## src/rtl/ft_cmd_decoder.sv

```systemverilog
// Byte-stream command parser: opcode plus 0-2 argument bytes, emits one-cycle action strobes.
// Latency 1 cycle from final byte; rx_valid is never back-pressured, stalled commands time out.
module ft_cmd_decoder #(
  parameter int TIMEOUT_CYCLES = 10000
) (
  input  logic        clk,
  input  logic        rst,
  input  logic [7:0]  rx_data,
  input  logic        rx_valid,
  input  logic        adconf_busy,
  output logic        reg_wr,
  output logic [1:0]  reg_addr,
  output logic [7:0]  reg_data,
  output logic        adconf_start,
  output logic [15:0] adconf_word,
  output logic        mcp_toggle,
  output logic        shutter_open,
  output logic        shutter_close,
  output logic        ccd_toggle,
  output logic        busy,
  output logic        err,
  output logic [1:0]  err_code
);

  localparam logic [7:0] CMD_SET_REGISTER    = 8'h01;
  localparam logic [7:0] CMD_RW_ADCONF       = 8'h02;
  localparam logic [7:0] CMD_TOGGLE_MCP      = 8'h03;
  localparam logic [7:0] CMD_OPEN_SHUTTER    = 8'h04;
  localparam logic [7:0] CMD_CLOSE_SHUTTER   = 8'h05;
  localparam logic [7:0] CMD_TOGGLE_READ_CCD = 8'h06;

  localparam int CW = $clog2(TIMEOUT_CYCLES);
  localparam logic [CW-1:0] CNT_LAST = CW'(TIMEOUT_CYCLES - 1);

  typedef enum logic [1:0] {IDLE, ARG1, ARG2} state_t;

  state_t        state, state_nxt;
  logic [7:0]    opcode, opcode_nxt;
  logic [7:0]    arg1, arg1_nxt;
  logic [CW-1:0] cnt, cnt_nxt;
  logic          timed_out;

  logic          reg_wr_nxt, adconf_start_nxt, mcp_toggle_nxt;
  logic          shutter_open_nxt, shutter_close_nxt, ccd_toggle_nxt, err_nxt;
  logic [1:0]    reg_addr_nxt, err_code_nxt;
  logic [7:0]    reg_data_nxt;
  logic [15:0]   adconf_word_nxt;

  // A byte landing on the last counted cycle wins over the timeout.
  assign timed_out = (cnt == CNT_LAST) && !rx_valid;
  assign busy      = (state != IDLE);

  always_comb begin
    state_nxt         = state;
    opcode_nxt        = opcode;
    arg1_nxt          = arg1;
    reg_wr_nxt        = 1'b0;
    adconf_start_nxt  = 1'b0;
    mcp_toggle_nxt    = 1'b0;
    shutter_open_nxt  = 1'b0;
    shutter_close_nxt = 1'b0;
    ccd_toggle_nxt    = 1'b0;
    err_nxt           = 1'b0;
    err_code_nxt      = err_code;
    reg_addr_nxt      = reg_addr;
    reg_data_nxt      = reg_data;
    adconf_word_nxt   = adconf_word;

    case (state)
      IDLE: begin
        if (rx_valid) begin
          case (rx_data)
            CMD_SET_REGISTER, CMD_RW_ADCONF: begin
              opcode_nxt = rx_data;
              state_nxt  = ARG1;
            end
            CMD_TOGGLE_MCP:      mcp_toggle_nxt    = 1'b1;
            CMD_OPEN_SHUTTER:    shutter_open_nxt  = 1'b1;
            CMD_CLOSE_SHUTTER:   shutter_close_nxt = 1'b1;
            CMD_TOGGLE_READ_CCD: ccd_toggle_nxt    = 1'b1;
            default: begin
              err_nxt      = 1'b1;
              err_code_nxt = 2'd1;
            end
          endcase
        end
      end
      ARG1: begin
        if (rx_valid) begin
          arg1_nxt  = rx_data;
          state_nxt = ARG2;
        end else if (timed_out) begin
          state_nxt    = IDLE;
          err_nxt      = 1'b1;
          err_code_nxt = 2'd2;
        end
      end
      ARG2: begin
        if (rx_valid) begin
          state_nxt = IDLE;
          if (opcode == CMD_SET_REGISTER) begin
            reg_wr_nxt   = 1'b1;
            reg_addr_nxt = arg1[1:0];
            reg_data_nxt = rx_data;
          end else if (!adconf_busy) begin
            adconf_start_nxt = 1'b1;
            adconf_word_nxt  = {arg1, rx_data};
          end else begin
            err_nxt      = 1'b1;
            err_code_nxt = 2'd3;
          end
        end else if (timed_out) begin
          state_nxt    = IDLE;
          err_nxt      = 1'b1;
          err_code_nxt = 2'd2;
        end
      end
      default: state_nxt = IDLE;
    endcase

    cnt_nxt = (state_nxt == IDLE || rx_valid) ? '0 : cnt + 1'b1;
  end

  always_ff @(posedge clk) begin
    if (rst) begin
      state         <= IDLE;
      opcode        <= 8'h00;
      arg1          <= 8'h00;
      cnt           <= '0;
      reg_wr        <= 1'b0;
      adconf_start  <= 1'b0;
      mcp_toggle    <= 1'b0;
      shutter_open  <= 1'b0;
      shutter_close <= 1'b0;
      ccd_toggle    <= 1'b0;
      err           <= 1'b0;
      err_code      <= 2'd0;
      reg_addr      <= 2'd0;
      reg_data      <= 8'h00;
      adconf_word   <= 16'h0000;
    end else begin
      state         <= state_nxt;
      opcode        <= opcode_nxt;
      arg1          <= arg1_nxt;
      cnt           <= cnt_nxt;
      reg_wr        <= reg_wr_nxt;
      adconf_start  <= adconf_start_nxt;
      mcp_toggle    <= mcp_toggle_nxt;
      shutter_open  <= shutter_open_nxt;
      shutter_close <= shutter_close_nxt;
      ccd_toggle    <= ccd_toggle_nxt;
      err           <= err_nxt;
      err_code      <= err_code_nxt;
      reg_addr      <= reg_addr_nxt;
      reg_data      <= reg_data_nxt;
      adconf_word   <= adconf_word_nxt;
    end
  end

endmodule

```

## config.mk

```make
export PLATFORM = ihp-sg13g2
export DESIGN_NAME = ft_cmd_decoder
export DESIGN_NICKNAME = d
export VERILOG_FILES = /design/src/rtl/ft_cmd_decoder.sv
export SDC_FILE = /design/constraint.sdc
export NUM_CORES = 1
export LEC_CHECK = 0
export BUFFER_PORTS_ARGS = -buffer_cell sg13g2_buf_4
export CAP_MARGIN = 20
export CORE_MARGIN = 18
export CORE_UTILIZATION = 61
export DETAILED_ROUTE_END_ITERATION = 16
export GPL_ROUTABILITY_DRIVEN = 0
export PLACE_DENSITY = 0.88
export SYNTH_ARGS = -nofsm -noshare
export SYNTH_HDL_FRONTEND = slang
export SYNTH_SLANG_ARGS = --single-unit
```

## constraint.sdc

```tcl
create_clock -name clk -period 3.1 [get_ports clk]
set_clock_uncertainty 0.05 [all_clocks]
set_input_delay 0.62 -clock clk [delete_from_list [all_inputs] [get_ports clk]]
set_output_delay 0.62 -clock clk [all_outputs]
set_load 0.01 [all_outputs]
```

==> impl_results.rst <==
.. list-table::
   :header-rows: 1

   * - Metric
     - Value
   * - Run status
     - complete, but fails checks
   * - Violations in the final reports
     - fanout limit
   * - Series of cell instances along the critical path
     - nand4_1 -> or3_1 -> o21ai_1 -> buf_1 -> nor2_1
   * - CTS tree
     - done
   * - TritonCTS buffer count
     - 17
   * - Wire length of the first global-routing pass
     - 16.8 mm
   * - Clock latency on the worst-skew pair
     - 330 ps
   * - Post-layout total power
     - 1.86 mW
   * - CP max stage cell
     - sg13g2_o21ai_1
   * - Main flop type after synthesis
     - sg13g2_dfrbpq_1
   * - Endpoints failing hold
     - 0
   * - Clock Root Buffer
     - sg13g2_buf_4
   * - Gate power share
     - 2.4%
   * - Class of the tightest hold or removal check
     - reg2reg
   * - Power density normalized to cell area
     - 254 nW/um^2
   * - CTS sink count
     - 67
   * - WL/cell
     - 22.6 um
   * - Syn. warnings
     - 1
   * - Internal power
     - 1.59 mW
   * - Site row count
     - 25
   * - Number of standard cells in the layout, taps in and fillers out
     - 468
   * - Maximum achievable frequency
     - 0.544 GHz
   * - Antenna diode count
     - 0
   * - Number of inserted filler cells in the final layout
     - 354
   * - Remaining global-route overflow
     - 0
   * - Die height
     - 133 um
   * - Initial antenna violation count
     - 0
   * - Setup violators final
     - 0
   * - Fraction of layout cells with a size suffix above 1
     - 17.1%
   * - Net switching power
     - 278 uW
   * - GRT Total Usage
     - 8.64%
   * - Count of inserted tapcells
     - 0
   * - Max-slew headroom at the worst pin
     - 80.6%
   * - Clock power share
     - 34.7%
   * - Worst Path Required
     - 3260 ps
   * - Arrival time reported for the critical path endpoint
     - 2000 ps
   * - Register share of total power
     - 62.8%
   * - Aggregate negative setup slack
     - 0 ps
   * - Horizontal extent of the die
     - 133 um
   * - Critical Path End Type
     - flip-flop
   * - Quantity of hold-fixing buffers added after cts
     - 0
   * - Seq/Total Area, Yosys
     - 57.1%
   * - Post-CTS Setup Inserts
     - 0
   * - Number of cells in the design after placement
     - 438
   * - Total count of max-transition violations in the final report
     - 0
   * - Critical path startpoint category
     - flip-flop
   * - Post-route antenna net violation count
     - 0
   * - Post-synthesis cell type count
     - 33
   * - I/O pin total
     - 48
   * - Syn_area_per_cell
     - 17.8 sq um
   * - Largest driver fanout on the critical path
     - 8
   * - RSZ-0062 raised after global routing
     - no
   * - Post-synthesis instance area
     - 5750 sq um
   * - Number of buffers added on ports
     - 47
   * - Proportion of total power due to net switching
     - 14.9%
   * - Die Outline Area
     - 17700 sq um
   * - DR DRC count
     - 0
   * - Crit path kind
     - reg2reg
   * - Relative area change from synthesis to final layout
     - 27.5%
   * - Total number of vias
     - 2634
   * - Pins over their fanout limit
     - 1
   * - Post-detail-place hpwl
     - 8.06 mm
   * - Post-Syn Instances
     - 323
   * - Area of the placeable core
     - 9120 sq um
   * - Final Core Density
     - 80.4%
   * - Drt first-iter violations
     - 153
   * - Maximum ir drop on the vdd rail
     - 2670 uV
   * - Number of violations of the max-capacitance limit
     - 0
   * - Clock-pin slew on the worst setup and hold paths
     - 30 ps
   * - Pin count of the biggest net entering global routing
     - 17
   * - Leakage
     - 161 nW
   * - Critical path's largest stage delay
     - 420 ps
   * - Sequential standard cell area
     - 3280 sq um
   * - H-tree depth reported by CTS
     - 4
   * - Final critical path time including I/O delays and setup
     - 1840 ps
   * - Measured slew at the worst slew-check pin
     - 487 ps
   * - First-pass DRT Iterations
     - 4
   * - Area taken by multi-input logic gates
     - 2220 sq um
   * - Count of nets after finishing
     - 469
   * - Detail-routed via count per cell
     - 5.63
   * - Clock Tree Buf Depth
     - 2
   * - Vias in the first global route
     - 2637
   * - Initial Utilization
     - 63.1%
   * - Final critical-path share of the clock period
     - 59.4%
   * - Flip-flop and latch count after synthesis
     - 67
   * - Final wirelength
     - 10.6 mm
   * - Total of cells resized after clock tree synthesis
     - 0
sequential cells by signal (all words and copies together) (netlist names):
signal,flops
opcode,8
shutter_close,1
reg_wr,1
err_code,2
state,2
adconf_start,1
mcp_toggle,1
shutter_open,1
arg1,8
adconf_word,16
err,1
ccd_toggle,1
reg_data,8
reg_addr,2
cnt,14
metrics by stage:
step | hold WS (ps) | worst slack (ps) | cell area (sq um)
6_report | 221 | 1260 | 7330
5_1_grt | 234 | 1110 | 7330
4_1_cts | 225 | 1260 | 7330
3_5_place_dp | 214 | 1230 | 6870
3_3_place_gp | 212 | 1290 | 6870
2_1_floorplan | 202 | 1580 | 6230
layout make-up:
| class | instances | share of cell area (%) |
|---|---|---|
| clock buffer | 17 | 5.35 |
| timing repair buffer | 70 | 11.6 |
| multi-input combinational | 228 | 30.3 |
| sequential | 67 | 44.8 |
| tie | 67 | 6.63 |
| inverter | 6 | 0.445 |
| clock inverter | 13 | 0.965 |
power by group through the flow:
stage	combinational, mW	sequential (mW)	clock, mW
finish	0.0453	1.17	0.647
detailed placement	0.0424	1.18	0
global placement	0.0419	1.18	0
floorplan	0.0247	1.18	0
CTS	0.0428	1.17	0.657
global route	0.0504	1.17	0.703
critical path, delay by kind of cell, from the launching register on:
kind	cells	cell delay (ps)
compound gates	1	420
simple gates	3	710
buf+inv	1	290
flops	1	240
kinds of logic (layout without fill, tap and decap cells):
family                    Yosys count  after routing  share of synthesized area, %
AOI/OAI and AO/OA                  68             68                          11.0
xor gates and xnor gates           15             15                          3.79
buffers and inverters              27            106                          4.20
DFF                                67             67                          57.1
other                               1             67                         0.126
and+or+nand+nor                   145            145                          23.8
layout by cell type, fill, tap and decap left out:
cell type,count
sg13g2_or4_1,3
sg13g2_a21oi_2,1
sg13g2_xnor2_1,10
sg13g2_nor2b_1,5
sg13g2_buf_4,48
sg13g2_nor2_1,10
sg13g2_and3_1,2
sg13g2_nand3_1,21
sg13g2_nor4_1,5
sg13g2_or4_2,1
sg13g2_nand2_1,31
sg13g2_buf_1,23
sg13g2_nand3b_1,2
sg13g2_nor3_1,12
sg13g2_xor2_1,5
sg13g2_nand2b_1,17
sg13g2_a221oi_1,2
sg13g2_tiehi,67
sg13g2_or3_1,2
sg13g2_inv_1,19
sg13g2_a22oi_1,1
sg13g2_buf_8,16
sg13g2_and4_1,2
sg13g2_or2_1,4
sg13g2_nand4_1,4
sg13g2_nor3_2,1
sg13g2_and2_1,10
sg13g2_dfrbpq_1,67
sg13g2_nor4_2,2
sg13g2_o21ai_1,23
sg13g2_nor2_2,11
sg13g2_a21oi_1,41
worst paths after layout:
kind / start / end / slack [ps] / depth (start not counted)
min: opcode[7] / opcode[7] / 220 / 1
max reg2reg: cnt[0] / cnt[1] / 1260 / 5
min reg2reg: opcode[7] / opcode[7] / 220 / 1
max: cnt[0] / cnt[1] / 1260 / 5
layer usage:
metal   global-route usage [%]  vias up  wire (um)
Metal5                       0        -         24
Metal4                   0.214        2        344
Metal3                    12.5       64       4480
Metal2                    23.3     1185       5740
Metal1                       -     1383          -
Yosys cell counts (3+ instances only):
cell type	number	share of area [%]
sg13g2_dfrbpq_1	67	57
sg13g2_o21ai_1	23	3.6
sg13g2_xnor2_1	10	2.5
sg13g2_and2_1	10	1.6
sg13g2_xor2_1	5	1.3
sg13g2_a21oi_1	41	6.5
sg13g2_buf_2	5	0.79
sg13g2_nand2b_1	17	2.7
sg13g2_nor2_1	10	1.3
sg13g2_or4_1	3	0.76
sg13g2_nand2_1	31	3.9
sg13g2_nor3_1	12	1.9
sg13g2_buf_1	12	1.5
sg13g2_nor2b_1	5	0.79
sg13g2_nand3_1	21	3.3
sg13g2_nand4_1	4	0.76
sg13g2_or2_1	4	0.63
sg13g2_nor4_1	5	0.95
sg13g2_nor2_2	11	2.1
sg13g2_inv_1	6	0.57
Note: power is estimated with default switching activity, not from simulation.
